Note: the PDK is modified. The flow below ran on IHP SG13G2 with a modified .lib file, in which the cells' delays, pin capacitances and power were randomly rescaled. The results are therefore not those of the original IHP SG13G2. The other PDK files (.lef, .gds, wire RC) are unchanged.

===== config.mk =====
export PLATFORM = ihp-sg13g2
export DESIGN_NAME = fetch_queue
export DESIGN_NICKNAME = d
export VERILOG_FILES = /design/src/rtl/fetch_queue_pkg.sv /design/src/rtl/fetch_queue_ram.sv /design/src/rtl/fetch_queue.sv
export SDC_FILE = /design/constraint.sdc
export NUM_CORES = 1
export LEC_CHECK = 0
export ABC_AREA = 1
export BUFFER_PORTS_ARGS = -buffer_cell sg13g2_buf_2
export CAP_MARGIN = 40
export CORE_ASPECT_RATIO = 1.75
export CORE_MARGIN = 22
export CORE_UTILIZATION = 60
export CTS_CLUSTER_SIZE = 5
export DETAILED_ROUTE_END_ITERATION = 16
export LIB_FILES = /design/modified/sg13g2_stdcell_typ_1p20V_25C.lib
export PLACE_DENSITY = 0.81
export SLEW_MARGIN = 30
export SYNTH_ARGS = -nofsm -noshare
export SYNTH_HDL_FRONTEND = slang
export SYNTH_SLANG_ARGS = --single-unit

===== constraint.sdc =====
create_clock -name clk_i -period 5.1 [get_ports clk_i]
set_input_delay 0.51 -clock clk_i [delete_from_list [all_inputs] [get_ports clk_i]]
set_output_delay 0.51 -clock clk_i [all_outputs]
set_load 0.1 [all_outputs]

===== src/rtl/fetch_queue_pkg.sv =====
// Shared constants and the storage entry layout for the 2-wide fetch queue.
package fetch_queue_pkg;

  localparam int INSN_LEN = 32;
  localparam int FQ_DEPTH = 8;
  localparam logic [INSN_LEN-1:0] RV32_NOP = 32'h0000_0013;

  typedef struct packed {
    logic [31:0]         pc;
    logic [INSN_LEN-1:0] inst;
  } fq_entry_t;

endpackage


===== src/rtl/fetch_queue_ram.sv =====
// Queue storage: DEPTH entries, two write ports and two asynchronous read ports.
module fetch_queue_ram
  import fetch_queue_pkg::*;
#(
  parameter int DEPTH = FQ_DEPTH,
  parameter int PTR_W = $clog2(DEPTH)
) (
  input  logic             clk,
  input  logic             we_a,
  input  logic [PTR_W-1:0] waddr_a,
  input  fq_entry_t        wdata_a,
  input  logic             we_b,
  input  logic [PTR_W-1:0] waddr_b,
  input  fq_entry_t        wdata_b,
  input  logic [PTR_W-1:0] raddr_a,
  output fq_entry_t        rdata_a,
  input  logic [PTR_W-1:0] raddr_b,
  output fq_entry_t        rdata_b
);

  fq_entry_t mem [DEPTH];

  // The parent only ever writes two distinct consecutive slots, so the ports never collide.
  always_ff @(posedge clk) begin
    if (we_a) mem[waddr_a] <= wdata_a;
    if (we_b) mem[waddr_b] <= wdata_b;
  end

  assign rdata_a = mem[raddr_a];
  assign rdata_b = mem[raddr_b];

endmodule


===== src/rtl/fetch_queue.sv =====
// 2-wide circular instruction queue between fetch and the two decoders;
// presents the two oldest entries in program order and drops everything on flush.
module fetch_queue
  import fetch_queue_pkg::*;
#(
  parameter int DEPTH = FQ_DEPTH,
  localparam int PTR_W = $clog2(DEPTH)
) (
  input  logic                clk_i,
  input  logic                rst_i,
  input  logic                flush_i,
  input  logic                enq_valid_i,
  input  logic                enq_inst2_valid_i,
  input  logic [31:0]         enq_pc_i,
  input  logic [INSN_LEN-1:0] enq_inst1_i,
  input  logic [INSN_LEN-1:0] enq_inst2_i,
  output logic                enq_ready_o,
  input  logic                deq_ready_i,
  output logic                deq_valid1_o,
  output logic                deq_valid2_o,
  output logic [INSN_LEN-1:0] deq_inst1_o,
  output logic [31:0]         deq_pc1_o,
  output logic [INSN_LEN-1:0] deq_inst2_o,
  output logic [31:0]         deq_pc2_o,
  output logic [PTR_W:0]      count_o
);

  logic [PTR_W-1:0] head_q, tail_q;
  logic [PTR_W:0]   count_q;
  logic             enq_fire, enq_two, deq_fire, deq_two;
  logic [1:0]       n_enq, n_deq;
  fq_entry_t        wdata_a, wdata_b, rdata_a, rdata_b;

  // Ready looks only at registered occupancy; a same-cycle pop earns no credit.
  assign enq_ready_o  = (count_q <= (PTR_W+1)'(DEPTH - 2));
  assign deq_valid1_o = (count_q != '0);
  assign deq_valid2_o = (count_q >= (PTR_W+1)'(2));

  assign enq_fire = enq_valid_i & enq_ready_o & ~flush_i;
  assign enq_two  = enq_fire & enq_inst2_valid_i;
  assign deq_fire = deq_ready_i & deq_valid1_o & ~flush_i;
  assign deq_two  = deq_fire & deq_valid2_o;

  assign n_enq = enq_two ? 2'd2 : (enq_fire ? 2'd1 : 2'd0);
  assign n_deq = deq_two ? 2'd2 : (deq_fire ? 2'd1 : 2'd0);

  assign wdata_a = '{pc: enq_pc_i,         inst: enq_inst1_i};
  assign wdata_b = '{pc: enq_pc_i + 32'd4, inst: enq_inst2_i};

  fetch_queue_ram #(
    .DEPTH(DEPTH),
    .PTR_W(PTR_W)
  ) u_ram (
    .clk     (clk_i),
    .we_a    (enq_fire),
    .waddr_a (tail_q),
    .wdata_a (wdata_a),
    .we_b    (enq_two),
    .waddr_b (tail_q + PTR_W'(1)),
    .wdata_b (wdata_b),
    .raddr_a (head_q),
    .rdata_a (rdata_a),
    .raddr_b (head_q + PTR_W'(1)),
    .rdata_b (rdata_b)
  );

  always_ff @(posedge clk_i) begin
    if (rst_i || flush_i) begin
      head_q  <= '0;
      tail_q  <= '0;
      count_q <= '0;
    end else begin
      head_q  <= head_q + PTR_W'(n_deq);
      tail_q  <= tail_q + PTR_W'(n_enq);
      count_q <= count_q + (PTR_W+1)'(n_enq) - (PTR_W+1)'(n_deq);
    end
  end

  // Bubbles carry a NOP so the decoders never flag an illegal instruction on them.
  assign deq_inst1_o = deq_valid1_o ? rdata_a.inst : RV32_NOP;
  assign deq_pc1_o   = deq_valid1_o ? rdata_a.pc   : 32'd0;
  assign deq_inst2_o = deq_valid2_o ? rdata_b.inst : RV32_NOP;
  assign deq_pc2_o   = deq_valid2_o ? rdata_b.pc   : 32'd0;
  assign count_o     = count_q;

endmodule

===== ihp-sg13g2_excerpts/config.mk =====
# Excerpt of ihp-sg13g2/config.mk
# A value set with ?= is a default, which the design's own settings replace.
export DONT_USE_CELLS += \
sg13g2_lgcp_1 \
sg13g2_sighold \
sg13g2_slgcp_1 \
sg13g2_dfrbp_2
export MIN_ROUTING_LAYER    ?= Metal2
export MAX_ROUTING_LAYER    ?= Metal5

===== ihp-sg13g2_excerpts/tech.lef =====
# Excerpt of ihp-sg13g2/lef/sg13g2_tech.lef
LAYER Metal1
  TYPE ROUTING ;
  DIRECTION HORIZONTAL ;
  PITCH 0.42 ;
  WIDTH 0.16 ;
END Metal1
LAYER Metal2
  TYPE ROUTING ;
  DIRECTION VERTICAL ;
  PITCH 0.48 ;
  WIDTH 0.20 ;
END Metal2
LAYER Metal3
  TYPE ROUTING ;
  DIRECTION HORIZONTAL ;
  PITCH 0.42 ;
  WIDTH 0.20 ;
END Metal3
LAYER Metal4
  TYPE ROUTING ;
  DIRECTION VERTICAL ;
  PITCH 0.48 ;
  WIDTH 0.20 ;
END Metal4
LAYER Metal5
  TYPE ROUTING ;
  DIRECTION HORIZONTAL ;
  PITCH 0.42 ;
  WIDTH 0.20 ;
END Metal5
# Excerpt of ihp-sg13g2/lef/sg13g2_stdcell.lef
SITE CoreSite
  CLASS CORE ;
  SIZE 0.48 BY 3.78 ;
END CoreSite

===== ihp-sg13g2_excerpts/setRC.tcl =====
# Excerpt of ihp-sg13g2/setRC.tcl
# Resistance in kohm and capacitance in pF, per um of wire. Final timing uses extracted values instead.
set_layer_rc -layer Metal2 -resistance 2.53519E-03 -capacitance 1.69121E-04
set_layer_rc -layer Metal3 -resistance 1.54329E-03 -capacitance 1.82832E-04
set_layer_rc -layer Metal4 -resistance 6.31424E-04 -capacitance 1.66454E-04
set_layer_rc -layer Metal5 -resistance 6.84051E-04 -capacitance 8.57431E-05
set_wire_rc -signal -resistance 2.07259E-03 -capacitance 1.73072E-04
set_wire_rc -clock -resistance 2.48603E-03 -capacitance 1.44812E-04

===== ihp-sg13g2_excerpts/modified/cells.lib =====
/* Modified .lib (not the original IHP SG13G2 values) */
/* Excerpt of the modified library that the flow read. It holds, for a selection of cell families,
   the type with the most total area after synthesis (run 1). It also covers part of the worst setup
   path after layout (run 1). Delay tables are given for some arcs of that path, cut to the rows and
   columns near its slews and loads. Of an arc's conditions, only those that set its delay on the
   path are kept. The other tables are samples, cut to their first index points. Everything else is
   left out. */
/* /design/modified/sg13g2_stdcell_typ_1p20V_25C.lib (modified) */
library (sg13g2_stdcell_typ_1p20V_25C) {
  delay_model : table_lookup;
  capacitive_load_unit (1,pf);
  leakage_power_unit : "1pW";
  time_unit : "1ns";
  voltage_unit : "1V";
  input_threshold_pct_fall : 50;
  input_threshold_pct_rise : 50;
  nom_voltage : 1.2;
  output_threshold_pct_fall : 50;
  output_threshold_pct_rise : 50;
  slew_lower_threshold_pct_fall : 20;
  slew_lower_threshold_pct_rise : 20;
  slew_upper_threshold_pct_fall : 80;
  slew_upper_threshold_pct_rise : 80;
  power_lut_template (POWER_7x7ds1) {
    variable_1 : input_transition_time;
    variable_2 : total_output_net_capacitance;
  }
  lu_table_template (TIMING_DELAY_7x7ds1) {
    variable_1 : input_net_transition;
    variable_2 : total_output_net_capacitance;
  }
  power_lut_template (passive_POWER_7x1ds1) {
    variable_1 : input_transition_time;
  }
  cell (sg13g2_a21o_1) {
    area : 12.7008;
    pin (X) {
      direction : "output";
      function : "((A1*A2)+B1)";
      timing () {
        related_pin : "A1";
        timing_sense : positive_unate;
        timing_type : combinational;
        when : "!B1";
        cell_rise (TIMING_DELAY_7x7ds1) {
          index_1 ("0.6408, 1.263, 2.5074");
          index_2 ("0.001, 0.0234, 0.039");
          values ( \
            "0.3137, 0.419618, 0.478749", \
            "0.410678, 0.534015, 0.593291", \
            "0.535091, 0.685479, 0.74809" \
          );
        }
      }
    }
    pin (A1) {
      direction : "input";
      capacitance : 0.00331545;
    }
    pin (A2) {
      direction : "input";
      capacitance : 0.00342495;
    }
    pin (B1) {
      direction : "input";
      capacitance : 0.00321059;
    }
  }
  cell (sg13g2_a221oi_1) {
    area : 14.5152;
    cell_leakage_power : 322.026;
    pin (Y) {
      direction : "output";
      function : "!((A1*A2)+(B1*B2)+C1)";
      internal_power () {
        related_pin : "C1";
        rise_power (POWER_7x7ds1) {
          index_1 ("0.0186, 0.0966, 0.174");
          index_2 ("0.001, 0.0234");
          values ( \
            "0.00257997, 0.00279628", \
            "0.00248078, 0.00263084", \
            "0.00257396, 0.00263427" \
          );
        }
      }
    }
    pin (A1) {
      direction : "input";
      capacitance : 0.00361919;
    }
    pin (A2) {
      direction : "input";
      capacitance : 0.00366301;
    }
    pin (B1) {
      direction : "input";
      capacitance : 0.00356793;
    }
    pin (B2) {
      direction : "input";
      capacitance : 0.00368512;
    }
    pin (C1) {
      direction : "input";
      capacitance : 0.0034842;
    }
  }
  cell (sg13g2_and2_1) {
    area : 9.072;
    cell_leakage_power : 189.902;
    pin (X) {
      direction : "output";
      function : "(A*B)";
      timing () {
        related_pin : "A";
        timing_sense : positive_unate;
        timing_type : combinational;
        cell_rise (TIMING_DELAY_7x7ds1) {
          index_1 ("0.0186, 0.0966, 0.174");
          index_2 ("0.001, 0.0234");
          values ( \
            "0.0888387, 0.18101", \
            "0.131973, 0.225448", \
            "0.160279, 0.254861" \
          );
        }
      }
    }
    pin (A) {
      direction : "input";
      capacitance : 0.00282224;
    }
    pin (B) {
      direction : "input";
      capacitance : 0.00281509;
    }
  }
  cell (sg13g2_buf_1) {
    area : 7.2576;
    cell_leakage_power : 198.571;
    pin (X) {
      direction : "output";
      function : "A";
      timing () {
        related_pin : "A";
        timing_sense : positive_unate;
        timing_type : combinational;
        cell_rise (TIMING_DELAY_7x7ds1) {
          index_1 ("0.0966, 0.174, 0.3294");
          index_2 ("0.001, 0.0234, 0.039");
          values ( \
            "0.110356, 0.198473, 0.256524", \
            "0.138038, 0.227136, 0.285076", \
            "0.176768, 0.269596, 0.327427" \
          );
        }
        cell_fall (TIMING_DELAY_7x7ds1) {
          index_1 ("0.174, 0.3294, 0.6408");
          index_2 ("0.001, 0.0234, 0.039");
          values ( \
            "0.14021, 0.217407, 0.264034", \
            "0.176524, 0.258803, 0.305304", \
            "0.224331, 0.315572, 0.362119" \
          );
        }
      }
    }
    pin (A) {
      direction : "input";
      capacitance : 0.00210495;
    }
  }
  cell (sg13g2_buf_2) {
    area : 9.072;
    pin (X) {
      direction : "output";
      function : "A";
      timing () {
        related_pin : "A";
        timing_sense : positive_unate;
        timing_type : combinational;
        cell_fall (TIMING_DELAY_7x7ds1) {
          index_1 ("0.0186, 0.0966, 0.174");
          index_2 ("0.001, 0.0468");
          values ( \
            "0.0811934, 0.163015", \
            "0.129447, 0.212998", \
            "0.161172, 0.247256" \
          );
        }
      }
    }
    pin (A) {
      direction : "input";
      capacitance : 0.00243591;
    }
  }
  cell (sg13g2_dfrbpq_1) {
    area : 48.9888;
    cell_leakage_power : 975.086;
    pin (Q) {
      direction : "output";
      function : "IQ";
      timing () {
        related_pin : "CLK";
        timing_sense : non_unate;
        timing_type : rising_edge;
        cell_rise (TIMING_DELAY_7x7ds1) {
          index_1 ("0.0186, 0.0966, 0.174");
          index_2 ("0.001, 0.0234, 0.039");
          values ( \
            "0.24072, 0.341196, 0.407903", \
            "0.29858, 0.399941, 0.466826", \
            "0.33811, 0.439285, 0.506153" \
          );
        }
      }
    }
    pin (CLK) {
      direction : "input";
      capacitance : 0.00368367;
      internal_power () {
        rise_power (passive_POWER_7x1ds1) {
          index_1 ("0.0186, 0.0966");
          values ( \
            "0.00972118, 0.00938124" \
          );
        }
      }
    }
    pin (D) {
      direction : "input";
      capacitance : 0.00188809;
    }
    pin (RESET_B) {
      direction : "input";
      capacitance : 0.00676526;
    }
    ff (IQ,IQN) {
      clear : "RESET_B'";
      clocked_on : "CLK";
      next_state : "D";
    }
  }
  cell (sg13g2_inv_1) {
    area : 5.4432;
    cell_leakage_power : 95.7649;
    pin (Y) {
      direction : "output";
      function : "!(A)";
      timing () {
        related_pin : "A";
        timing_sense : negative_unate;
        timing_type : combinational;
        cell_rise (TIMING_DELAY_7x7ds1) {
          index_1 ("0.0186, 0.0966");
          index_2 ("0.001, 0.0234");
          values ( \
            "0.0304358, 0.125647", \
            "0.0589534, 0.188521" \
          );
        }
      }
    }
    pin (A) {
      direction : "input";
      capacitance : 0.00387106;
    }
  }
  cell (sg13g2_mux2_1) {
    area : 18.144;
    cell_leakage_power : 300.534;
    pin (X) {
      direction : "output";
      function : "(!S*A0)+(S*A1)";
      timing () {
        related_pin : "A0";
        timing_sense : positive_unate;
        timing_type : combinational;
        cell_rise (TIMING_DELAY_7x7ds1) {
          index_1 ("0.0186, 0.0966");
          index_2 ("0.001, 0.0234");
          values ( \
            "0.157858, 0.298964", \
            "0.228818, 0.370589" \
          );
        }
      }
    }
    pin (A0) {
      direction : "input";
      capacitance : 0.00367033;
    }
    pin (A1) {
      direction : "input";
      capacitance : 0.00380769;
    }
    pin (S) {
      direction : "input";
      capacitance : 0.00666641;
    }
  }
  cell (sg13g2_nand2_1) {
    area : 7.2576;
    cell_leakage_power : 90.1826;
    pin (Y) {
      direction : "output";
      function : "!(A*B)";
    }
    pin (A) {
      direction : "input";
      capacitance : 0.00320338;
    }
    pin (B) {
      direction : "input";
      capacitance : 0.00330571;
    }
  }
  cell (sg13g2_nand2_2) {
    area : 10.8864;
    pin (Y) {
      direction : "output";
      function : "!(A*B)";
      timing () {
        related_pin : "B";
        timing_sense : negative_unate;
        timing_type : combinational;
        cell_fall (TIMING_DELAY_7x7ds1) {
          index_1 ("0.0966, 0.174");
          index_2 ("0.001, 0.0468");
          values ( \
            "0.088901, 0.263737", \
            "0.109626, 0.31264" \
          );
        }
      }
    }
    pin (A) {
      direction : "input";
      capacitance : 0.0062067;
    }
    pin (B) {
      direction : "input";
      capacitance : 0.00634157;
    }
  }
  cell (sg13g2_nor2_1) {
    area : 7.2576;
    cell_leakage_power : 139.311;
    pin (Y) {
      direction : "output";
      function : "!(A+B)";
    }
    pin (A) {
      direction : "input";
      capacitance : 0.00322312;
    }
    pin (B) {
      direction : "input";
      capacitance : 0.0030942;
    }
  }
  cell (sg13g2_nor2b_2) {
    area : 12.7008;
    pin (Y) {
      direction : "output";
      function : "!(A+!B_N)";
      timing () {
        related_pin : "A";
        timing_sense : negative_unate;
        timing_type : combinational;
        cell_rise (TIMING_DELAY_7x7ds1) {
          index_1 ("0.0186, 0.0966");
          index_2 ("0.001, 0.0468, 0.078");
          values ( \
            "0.0522272, 0.283761, 0.437056", \
            "0.087219, 0.343813, 0.497347" \
          );
        }
      }
    }
    pin (A) {
      direction : "input";
      capacitance : 0.00601195;
    }
    pin (B_N) {
      direction : "input";
      capacitance : 0.0028413;
    }
  }
  cell (sg13g2_o21ai_1) {
    area : 9.072;
    cell_leakage_power : 183.628;
    pin (Y) {
      direction : "output";
      function : "!((A1+A2)*B1)";
      timing () {
        related_pin : "A1";
        timing_sense : negative_unate;
        timing_type : combinational;
        cell_rise (TIMING_DELAY_7x7ds1) {
          index_1 ("0.0186, 0.0966, 0.174");
          index_2 ("0.001, 0.0234, 0.039");
          values ( \
            "0.0728572, 0.243753, 0.360773", \
            "0.10393, 0.279075, 0.396402", \
            "0.124134, 0.309304, 0.427061" \
          );
        }
      }
      internal_power () {
        related_pin : "B1";
        rise_power (POWER_7x7ds1) {
          index_1 ("0.0186, 0.0966");
          index_2 ("0.001, 0.0234");
          values ( \
            "0.00112199, 0.00146223", \
            "0.00102038, 0.00130586" \
          );
        }
      }
    }
    pin (A1) {
      direction : "input";
      capacitance : 0.00296696;
    }
    pin (A2) {
      direction : "input";
      capacitance : 0.00293973;
    }
    pin (B1) {
      direction : "input";
      capacitance : 0.00282447;
    }
  }
  cell (sg13g2_or2_1) {
    area : 9.072;
    cell_leakage_power : 174.64;
    pin (X) {
      direction : "output";
      function : "(A+B)";
      timing () {
        related_pin : "A";
        timing_sense : positive_unate;
        timing_type : combinational;
        cell_rise (TIMING_DELAY_7x7ds1) {
          index_1 ("0.0186, 0.0966");
          index_2 ("0.001, 0.0234");
          values ( \
            "0.116115, 0.252022", \
            "0.192673, 0.329658" \
          );
        }
      }
    }
    pin (A) {
      direction : "input";
      capacitance : 0.00333281;
    }
    pin (B) {
      direction : "input";
      capacitance : 0.00310111;
    }
  }
  cell (sg13g2_tiehi) {
    area : 7.2576;
    cell_leakage_power : 124.842;
    pin (L_HI) {
      direction : "output";
      function : "1";
    }
  }
  cell (sg13g2_xnor2_1) {
    area : 14.5152;
    cell_leakage_power : 364.214;
    pin (Y) {
      direction : "output";
      function : "!(A^B)";
      timing () {
        related_pin : "B";
        timing_sense : non_unate;
        timing_type : combinational;
        cell_rise (TIMING_DELAY_7x7ds1) {
          index_1 ("0.0966, 0.174, 0.3294");
          index_2 ("0.0234, 0.039, 0.0648, 0.108");
          values ( \
            "0.356768, 0.505784, 0.751209, 1.16211", \
            "0.41332, 0.563935, 0.809384, 1.21998", \
            "0.512322, 0.67684, 0.929198, 1.34039" \
          );
        }
      }
    }
    pin (A) {
      direction : "input";
      capacitance : 0.00713967;
    }
    pin (B) {
      direction : "input";
      capacitance : 0.00646215;
    }
  }
}

The following results are with the modified .lib, not the original.
# ---- After elaboration in Yosys (flattened, before gate mapping)
# Memory sizes are Yosys's and may differ from the RTL's. A register that Yosys moved wholly into a read port is not among the register bits.
# Cells that the tools add are included.
dict set report word_totals {
  elab_cells 35
  output_inout_bits 135
  rom_bits 0
  regBits 10
  mem_bits_rw 512
  mem_count 1
  latchBits 0
  in_bits 102
}
# memory depth width rd rd_clocked_by_memory_dff write_ports line_no
set mem_list {}
lappend mem_list {u_ram.mem 8 64 2 1 2 fetch_queue_ram.sv:21} ;# fq_entry_t mem [DEPTH];
dict set report op_classes {
  reduce_logical 2
  shifts 0
  eq_ne 0
  bitwise 7
  n_addsub 7
  multipliers 0
  magnitude_cmp 2
  muxes 13
  div 0
}
# op count
set op_table {}
lappend op_table {{$mux W32} 4}
lappend op_table {{$add A32 B3 Y32 const B} 1}
lappend op_table {{$add A3 B1 Y3 const B} 2}
lappend op_table {{$add A3 B2 Y3} 2}
lappend op_table {{$and A1 B1 Y1} 6}
lappend op_table {{$mux W1} 6}
lappend op_table {{$add A4 B2 Y4} 1}
lappend op_table {{$ge A4 B2 Y1 const B} 1}
lappend op_table {{$le A4 B3 Y1 const B} 1}
lappend op_table {{$mux W2} 2}
lappend op_table {{$reduce_bool A4 Y1} 1}
lappend op_table {{$sub A4 B2 Y4} 1}
lappend op_table {{$mux W3} 1}
lappend op_table {{$logic_or A1 B1 Y1} 1}
lappend op_table {{$not A1 Y1} 1}

# ---- Depth between registers and ports, before layout
# Gate-level depths: netlist (run 1).
dict set report logic_depth {
  word_depth 7
  mapped_depth 20
  depth_no_buf 16
}

# ---- By module
# Synthesis (run 1) repeated with hierarchy kept, for this count alone.
dict set report hier_totals {
  hier_cells 5866
  hier_area_um2 72017.1
}
# mod area_each_um2 cells_each n_inst
set by_module_without_submodules {}
lappend by_module_without_submodules {fetch_queue_ram 68595.2 5496 1}
lappend by_module_without_submodules {fetch_queue 3421.9 370 1}

# ---- Least setup slack after synthesis (run 1)
# Ideal clock, no wire load.
dict set report synth_path {
  path_type {flip-flop to output port}
  start {register count_q[2], in the netlist count_o[2]}
  end {output port deq_inst2_o[16]}
  t_arrival_ps 4053
  path_stages_with_launch 7
  path_slack_ps 537
  n_path_buf 2
  path_cell_list {dfrbpq_1 > nor2_1 > nand2_1 > buf_1 > inv_1 > buf_1 > nor3_1}
}
dict set report synth_between {
  elab_chain_cells 2
}
# item line_no
set synth_rtl {}
lappend synth_rtl {{start: declaration} fetch_queue.sv:29} ;# logic [PTR_W:0] count_q;
lappend synth_rtl {{start signal: assignment} fetch_queue.sv:75} ;# count_q <= count_q + (PTR_W+1)'(n_enq) - (PTR_W+1)'(n_deq);
lappend synth_rtl {{$ge A4 B2 Y1} fetch_queue.sv:37} ;# assign deq_valid2_o = (count_q >= (PTR_W+1)'(2));
lappend synth_rtl {{named net deq_valid2_o} fetch_queue.sv:20} ;# output logic deq_valid2_o,
lappend synth_rtl {{$mux W32} fetch_queue.sv:82} ;# assign deq_inst2_o = deq_valid2_o ? rdata_b.inst : RV32_NOP;
lappend synth_rtl {{end: declaration} fetch_queue.sv:23} ;# output logic [INSN_LEN-1:0] deq_inst2_o,
# The timed path passes the listed nets, and every way through them passes these cells.

# ---- Use of the excerpt's cells after synthesis (run 1)
# lib_cell count total_area_um2
set synth_cell_usage {}
lappend synth_cell_usage {dfrbpq_1 522 25572.2}
lappend synth_cell_usage {o21ai_1 774 7021.7}
lappend synth_cell_usage {a221oi_1 340 4935.2}
lappend synth_cell_usage {nand2_1 650 4717.4}
lappend synth_cell_usage {a21o_1 226 2870.4}
lappend synth_cell_usage {buf_1 387 2808.7}
lappend synth_cell_usage {inv_1 483 2629.1}
lappend synth_cell_usage {nor2_1 202 1466.0}
lappend synth_cell_usage {and2_1 38 344.7}
lappend synth_cell_usage {xnor2_1 10 145.2}
lappend synth_cell_usage {mux2_1 5 90.7}
lappend synth_cell_usage {buf_2 6 54.4}
lappend synth_cell_usage {nand2_2 5 54.4}
lappend synth_cell_usage {or2_1 3 27.2}
lappend synth_cell_usage {nor2b_2 1 12.7}
lappend synth_cell_usage {tiehi 1 7.3}
lappend synth_cell_usage {{types not in the excerpt (18)} 487 5082.8}
lappend synth_cell_usage {total 4140 57840.1}

# ---- Slew, load and delay along the final worst setup path (run 1)
# Extracted parasitics: loads include the wires, and delays are computed at the effective capacitance, not at the whole load.
dict set report layout_path_start {
  path_type {input port to flip-flop}
  port_arrival_ns 0.5100
}
# lib_cell arc edge_in_out wire_delay_in_ns in_slew_ns load_pF arc_delay_ns
set layout_path_arcs {}
lappend layout_path_arcs {buf_2 {A to X} {rise to rise} 0.0001 0.0001 0.0472 0.1554}
lappend layout_path_arcs {nand2_2 {B to Y} {rise to fall} 0.0018 0.1369 0.0417 0.2666}
lappend layout_path_arcs {nor3_2 {C to Y} {fall to rise} 0.0020 0.2381 0.0279 0.4013}
lappend layout_path_arcs {nand4_1 {B to Y} {rise to fall} 0.0005 0.3849 0.0076 0.3379}
lappend layout_path_arcs {buf_1 {A to X} {fall to fall} 0.0001 0.2452 0.0120 0.1959}
lappend layout_path_arcs {nor3_2 {C to Y} {fall to rise} 0.0001 0.0682 0.0110 0.1825}
lappend layout_path_arcs {nand4_1 {A to Y} {rise to fall} 0.0001 0.1964 0.0103 0.2957}
lappend layout_path_arcs {nor3_2 {C to Y} {fall to rise} 0.0001 0.2628 0.0287 0.4203}
lappend layout_path_arcs {nand4_1 {A to Y} {rise to fall} 0.0009 0.4002 0.0092 0.3532}
lappend layout_path_arcs {nor3_2 {C to Y} {fall to rise} 0.0000 0.2970 0.0088 0.2448}
lappend layout_path_arcs {nand4_1 {B to Y} {rise to fall} 0.0001 0.2150 0.0036 0.2262}
lappend layout_path_arcs {buf_2 {A to X} {fall to fall} 0.0000 0.1541 0.0141 0.1774}
lappend layout_path_arcs {nor2b_2 {A to Y} {fall to rise} 0.0002 0.0504 0.0178 0.1550}
lappend layout_path_arcs {buf_1 {A to X} {rise to rise} 0.0002 0.1559 0.0163 0.1923}
lappend layout_path_arcs {nand2_2 {A to Y} {rise to fall} 0.0002 0.1016 0.0152 0.1356}
lappend layout_path_arcs {xnor2_1 {B to Y} {fall to rise} 0.0001 0.1418 0.0481 0.6259}
lappend layout_path_arcs {a21o_1 {A1 to X} {rise to rise} 0.0007 0.6846 0.0030 0.3302}
dict set report layout_capture {
  t_arrival_ns 5.2135
  t_required_ns 5.3760
  path_slack_ns 0.1625
}

The following results are with the modified .lib, not the original.
==> results of run 1 <==
[report_power, final]
group | internal, mW | switching [mW] | total [mW]
sequential | 5.24 | 0.235 | 5.48
clock | 2.15 | 1.67 | 3.82
combinational | 0.327 | 0.978 | 1.31
total | 7.72 | 2.88 | 10.6
[layout make-up]
type / count / area (µm²) / share of cell area (%)
Multi-Input combinational cell: 2703 / 26100 / 36.1
Sequential cell: 522 / 25600 / 35.4
Timing Repair Buffer: 758 / 8290 / 11.5
Clock buffer: 129 / 5850 / 8.10
Tie cell: 522 / 3790 / 5.24
Inverter: 487 / 2670 / 3.69
Clock inverter: 1 / 10.9 / 0.0151
[cell usage in the layout (no fill, tap or decap)]
cell,instances
mux2_1,5
and2_1,38
buf_8,5
buf_16,191
inv_2,6
a22oi_1,127
nand2_2,6
o21ai_1,774
nor2_1,197
a221oi_1,340
or2_1,3
xnor2_1,10
nor2_2,7
and3_1,4
nor3_1,49
nor4_1,15
inv_1,480
a21oi_1,198
nor2b_2,1
nand2b_1,4
nand3_1,28
buf_1,503
nand4_1,6
nor3_2,4
tiehi,522
nor2b_1,10
inv_4,2
a21o_1,226
nand2_1,649
dfrbpq_1,522
buf_2,188
xor2_1,2
[repair_timing]
| action | CTS | global route |
|---|---|---|
| resized for setup | 3 | 7 |
| hold buffers | 0 | 0 |
| setup buffers | 2 | 4 |
| pin swaps | 1 | 3 |
| hold endpoints to repair | 0 | 0 |
| setup endpoints to repair | 54 | 137 |
[how the worst max path moves through the flow]
stage | start | to | slack [ns]
after floorplan | count_o[2] | deq_inst2_o[16] | 0.54
after global placement | enq_pc_i[3] | u_ram.mem[1][62] | -0.62
after detailed placement | enq_pc_i[3] | u_ram.mem[1][62] | -0.86
after CTS | count_o[0] | u_ram.mem[1][63] | 0.008
after global routing | count_o[0] | u_ram.mem[0][1] | -0.02
final | enq_pc_i[3] | u_ram.mem[4][59] | 0.16
[layer usage]
| layer | up-vias | part of all wire, % | global-route usage [%] | routed length, µm |
|---|---|---|---|---|
| Metal2 | 16700 | 42 | 45.2 | 77900 |
| Metal4 | 190 | 18 | 5.44 | 33100 |
| Metal1 | 16200 | - | - | - |
| Metal3 | 3613 | 40 | 26.4 | 74500 |
| Metal5 | - | 0.67 | 0.0163 | 1260 |
[worst register-to-register path, delay by kind of cell, from the launching register on]
kind	cells	stage delay, ns
buffers and inverters	4	1.53
multiplexers	1	0.48
flip-flops	1	0.34
AND/OR/NAND/NOR	7	2.37
[kinds of logic (layout without fill, tap and decap cells)]
group | after synthesis | count (layout)
buffers and inverters | 914 | 1375
AND/OR/NAND/NOR | 1021 | 1021
multiplexers | 5 | 5
XOR/XNOR | 12 | 12
flip-flops | 522 | 522
AO/OA/AOI/OAI | 1665 | 1665
other | 1 | 522
[flip-flops by register name, indices dropped and copies added, names as in the netlist]
| register | cells |
|---|---|
| u_ram.mem | 512 |
| count_o | 4 |
| head_q | 3 |
| tail_q | 3 |
[metrics by stage]
step / TNS, ns / utilization [%] / setup WS (ns) / power, mW / hold slack, ns
3_5_place_dp: -28.29 / 69.4 / -0.862 / 6.77 / 0.471
6_report: 0 / 75.6 / 0.162 / 10.6 / 0.332
2_1_floorplan: 0 / - / 0.537 / 6.29 / 0.421
3_3_place_gp: -18.10 / 69.4 / -0.615 / 6.74 / 0.456
5_1_grt: -0.113 / 75.6 / -0.0248 / 10.8 / 0.235
4_1_cts: 0 / 75.5 / 0.00816 / 10.5 / 0.244
==> impl_metrics.py, run 1 <==
metrics = {
    "clock_tree": {
        "cts-root-buf": "buf_16",
        "cts.sinks": 522,
        "clk_latency_ns": 0.47,
        "cts_tree": "done",
        "h-tree-depth": 4,
        "numCtsBuffers": 122,
        "cts_buffer_depth": 3,
        "path_clk_slew_ns": 0.03,
    },
    "yosys": {
        "synth_commonest_cells": "774 x o21ai_1, 650 x nand2_1, 522 x dfrbpq_1",
        "synth_warnings": 1,
        "synth_top_area_share_pct": 44.2,
        "synth.area.mux_share_pct": 0.157,
        "synth_seq_cells": 522,
        "synth_most_common_cell": "o21ai_1",
        "synthTopCellsByArea": "dfrbpq_1 44%, o21ai_1 12%, a221oi_1 8.5%, nand2_1 8.2%, a21o_1 5.0%",
        "synthSimpleGateAreaFrac_pct": 13.5,
        "syn_inst": 4140,
        "synth_compound_area_share_pct": 31.1,
        "synthFlopType": "dfrbpq_1",
        "yosysTopAreaCell": "dfrbpq_1",
        "synthDistinctLibCells": 34,
        "synth.avg_cell_area_um2": 14.0,
        "synthesis.area_um2": 57800,
        "synth_comb_area_leader": "compound AO/OA/AOI/OAI gates",
        "yosysSeqAreaShare_pct": 44.2,
        "synth_xor_area_share_pct": 0.301,
    },
    "timing": {
        "hold_violations": 0,
        "drv_fanout": 1,
        "skew_ns": 0.0111,
        "final-setup-viol-count": 0,
        "min_period_ns": 4.94,
        "worst_pin_slew_ns": 0.808,
        "final_max_slew_viol_count": 0,
        "fmax_mhz": 203,
        "period_share_pct": 96.8,
        "max_slew_margin_pct": 67.8,
        "rsz0062_at_grt": "true",
    },
    "floorplan": {
        "tapCellCount": 0,
        "fp.dieH_um": 455,
        "rows": 108,
        "dieArea_um2": 127000,
        "num_io_pins": 237,
        "initial_core_util_pct": 60.5,
        "core_um2": 95600,
        "die_x_um": 279,
    },
    "worst_setup_path": {
        "timing.critical_path.required_ns": 5.38,
        "r2r-end": "u_ram.mem[0][33]",
        "path_cells": "buf_2, nand2_2, nor3_2, nand4_1, buf_1, nor3_2, nand4_1, nor3_2, nand4_1, nor3_2, nand4_1, buf_2, nor2b_2, buf_1, nand2_2, xnor2_1, a21o_1",
        "startpoint_type": "input port",
        "rr_worst_depth": 12,
        "reg2reg_slack_ns": 0.20,
        "end_kind": "flop",
        "cp.buffers_inverters": 4,
        "cp_num_cells": 17,
        "r2r-start": "count_o[0]",
        "path_class": "input port to flop",
        "cpPeakStageDelay_ns": 0.63,
        "slowest_stage": "xnor2_1",
        "crit_arrival_ns": 5.21,
        "cp_max_fo": 8,
        "path_delay_family": "simple AND/OR/NAND/NOR gates",
    },
    "routing": {
        "viasPerCell": 7.17,
        "wl_um": 187000,
        "vias": 36700,
        "drt_iter0_markers": 4803,
        "first_pass_iters": 8,
        "antenna_left": 0,
        "wire_per_inst_um": 36.5,
        "route.detailed.drc": 0,
    },
    "global_routing": {
        "grt_pass1_vias": 32900,
        "grt_usage_pct": 18.7,
        "grt_max_degree": 17,
        "antenna_found_initial": 0,
        "grt.overflow.total": 0,
        "grt_pass1_wl_um": 268000,
    },
    "min_path": {
        "min_to": "u_ram.mem[3][21]",
        "min_from": "enq_inst2_i[21]",
        "hold_depth": 3,
        "holdCritPathClass": "input port to flop",
    },
    "cells_and_area": {
        "area_growth_pct": 25.0,
        "finish.instance_area_um2": 72300,
        "drive_above_1_share_pct": 8.00,
        "nFillCells": 4267,
        "finalNetCount": 5218,
        "antenna_cells": 0,
        "instances_no_fill": 5122,
    },
    "place": {
        "dp_hpwl_um": 140000,
        "port_buffers": 236,
        "dpl.cell_count": 4986,
        "place_congestion": 0.591,
        "dpl_cell_area_um2": 66300,
    },
    "power_and_ir_drop": {
        "ir_worst_vdd_mv": 2.54,
        "powerDensity_nw_per_um2": 147,
        "p_leak_nw": 3900,
    },
    "job": {
        "maxCapViolCount": 0,
    },
    "outcome": {
        "violations": "fanout limit",
        "status": "finished with violations",
    },
}
(Power assumes the default switching activity.)
==> run 2, diff against run 1 <==
--- a/config.mk
+++ b/config.mk
@@ -8,13 +8,16 @@
 export ABC_AREA = 1
 export BUFFER_PORTS_ARGS = -buffer_cell sg13g2_buf_2
 export CAP_MARGIN = 40
+export CELL_PAD_IN_SITES_DETAIL_PLACEMENT = 0
+export CELL_PAD_IN_SITES_GLOBAL_PLACEMENT = 1
 export CORE_ASPECT_RATIO = 1.75
 export CORE_MARGIN = 22
-export CORE_UTILIZATION = 60
+export CORE_UTILIZATION = 48
 export CTS_CLUSTER_SIZE = 5
 export DETAILED_ROUTE_END_ITERATION = 16
 export LIB_FILES = /design/modified/sg13g2_stdcell_typ_1p20V_25C.lib
-export PLACE_DENSITY = 0.81
+export PLACE_DENSITY_LB_ADDON = 0.1
+export SKIP_CTS_REPAIR_TIMING = 1
 export SLEW_MARGIN = 30
 export SYNTH_ARGS = -nofsm -noshare
 export SYNTH_HDL_FRONTEND = slang
The following results are with the modified .lib, not the original.
==> impl_metrics.py, run 2 (synthesized netlist as in run 1, its figures left out) <==
metrics = {
    "floorplan": {
        "initial_core_util_pct": 48.3,
        "tapCellCount": 0,
        "rows": 121,
        "core_um2": 120000,
        "num_io_pins": 237,
        "die_x_um": 306,
        "fp.dieH_um": 503,
        "dieArea_um2": 154000,
    },
    "power_and_ir_drop": {
        "ir_worst_vdd_mv": 7.57,
        "powerDensity_nw_per_um2": 147,
        "p_leak_nw": 6960,
    },
    "worst_setup_path": {
        "crit_arrival_ns": 5.21,
        "cp_max_fo": 7,
        "timing.critical_path.required_ns": 5.33,
        "path_class": "input port to flop",
        "end_kind": "flop",
        "startpoint_type": "input port",
    },
    "clock_tree": {
        "numCtsBuffers": 122,
        "path_clk_slew_ns": 0.03,
        "clk_latency_ns": 0.49,
        "cts-root-buf": "buf_16",
        "cts.sinks": 522,
        "h-tree-depth": 4,
        "cts_tree": "done",
        "cts_buffer_depth": 3,
    },
    "cells_and_area": {
        "finalNetCount": 5227,
        "largest-register": "u_ram.mem",
        "instances_no_fill": 5135,
        "layout_commonest_cell": "o21ai_1",
        "drive_above_1_share_pct": 8.17,
        "area_growth_pct": 25.3,
        "final_core_util_pct": 60.5,
        "nFillCells": 6526,
        "layout_common_cells": "774 x o21ai_1, 650 x nand2_1, 522 x dfrbpq_1, 522 x tiehi, 498 x buf_1",
        "largest_register_ffs": 512,
    },
    "routing": {
        "viasPerCell": 6.89,
        "wire_per_inst_um": 38.2,
        "antenna_left": 0,
        "vias": 35400,
        "wl_um": 196000,
        "route.detailed.drc": 0,
        "drt_iter0_markers": 3773,
        "first_pass_iters": 5,
    },
    "timing": {
        "skew_ns": 0.0145,
        "final-setup-viol-count": 0,
        "drv_fanout": 2,
        "final_max_slew_viol_count": 0,
        "period_share_pct": 97.7,
        "max_slew_margin_pct": 49.0,
        "worst_pin_slew_ns": 1.28,
        "fmax_mhz": 201,
        "setup_ws_ns": 0.119,
        "min_period_ns": 4.98,
        "tns_ns": 0,
        "hold_violations": 0,
    },
    "outcome": {
        "violations": "fanout limit",
        "status": "finished with violations",
    },
    "place": {
        "dpl.cell_count": 5000,
        "place_ws_ns": -0.268,
        "dp_hpwl_um": 150000,
        "port_buffers": 236,
        "place_congestion": 0.520,
    },
    "global_routing": {
        "grt_pass1_vias": 32000,
        "grt_max_degree": 17,
        "grt_usage_pct": 16.2,
        "grt_pass1_wl_um": 276000,
        "antenna_found_initial": 1,
        "grt.overflow.total": 0,
    },
    "job": {
        "maxCapViolCount": 0,
    },
    "min_path": {
        "holdCritPathClass": "input port to flop",
    },
}
## run 2: power breakdown
part / switching [mW] / internal [mW]
registers: 0.230 / 5.24
logic: 0.970 / 0.328
clock network: 1.70 / 2.15
total: 2.90 / 7.72
## run 2: layout make-up
class	count	area, µm²	share of cell area, %
timing repair buffer	767	8480	11.7
clock buffer	129	5850	8.07
tie	522	3790	5.23
inverter	487	2660	3.67
antenna	4	21.8	0.0300
clock inverter	1	10.9	0.0150
multi-input combinational	2703	26100	36.0
sequential	522	25600	35.3
## run 2: path summary, 6_finish.rpt
check	start	endpoint	slack [ns]	cells past startpoint
worst max-delay path	enq_pc_i[2]	u_ram.mem[1][62]	0.12	17
worst min register to register	u_ram.mem[3][49]	u_ram.mem[3][49]	0.48	2
worst max register to register	count_o[0]	u_ram.mem[3][9]	0.42	13
worst min-delay path	enq_inst2_i[2]	u_ram.mem[3][2]	0.32	3
## run 2: layer usage
| metal | wire [µm] | track usage (%) | share of wire [%] |
|---|---|---|---|
| Metal2 | 91700 | 41.2 | 47 |
| Metal3 | 81800 | 23.9 | 42 |
| Metal4 | 22200 | 1.73 | 11 |
| Metal5 | 561 | 0.0245 | 0.29 |
## run 2: critical path: stages
cell and delay [ns]:
buf_2 0.17, nand2_2 0.28, nor3_2 0.23, nand4_1 0.30, nor3_2 0.36, nand4_1 0.36
nor3_2 0.39, nand4_1 0.52, nor3_2 0.28, nand4_1 0.21, buf_2 0.22, nor2b_2 0.20
buf_1 0.27, nand3_1 0.20, nand2_1 0.14, nand2_1 0.35, a22oi_1 0.21
## run 2: stage by stage
| stage | hold slack, ns | cell area (µm²) | total power [mW] |
|---|---|---|---|
| 6_report | 0.323 | 72500 | 10.6 |
| 5_1_grt | 0.225 | 72500 | 10.9 |
| 4_1_cts | 0.235 | 72400 | 10.6 |
| 3_5_place_dp | 0.452 | 66600 | 6.79 |
| 3_3_place_gp | 0.445 | 66600 | 6.77 |
| 2_1_floorplan | 0.421 | 61600 | 6.29 |
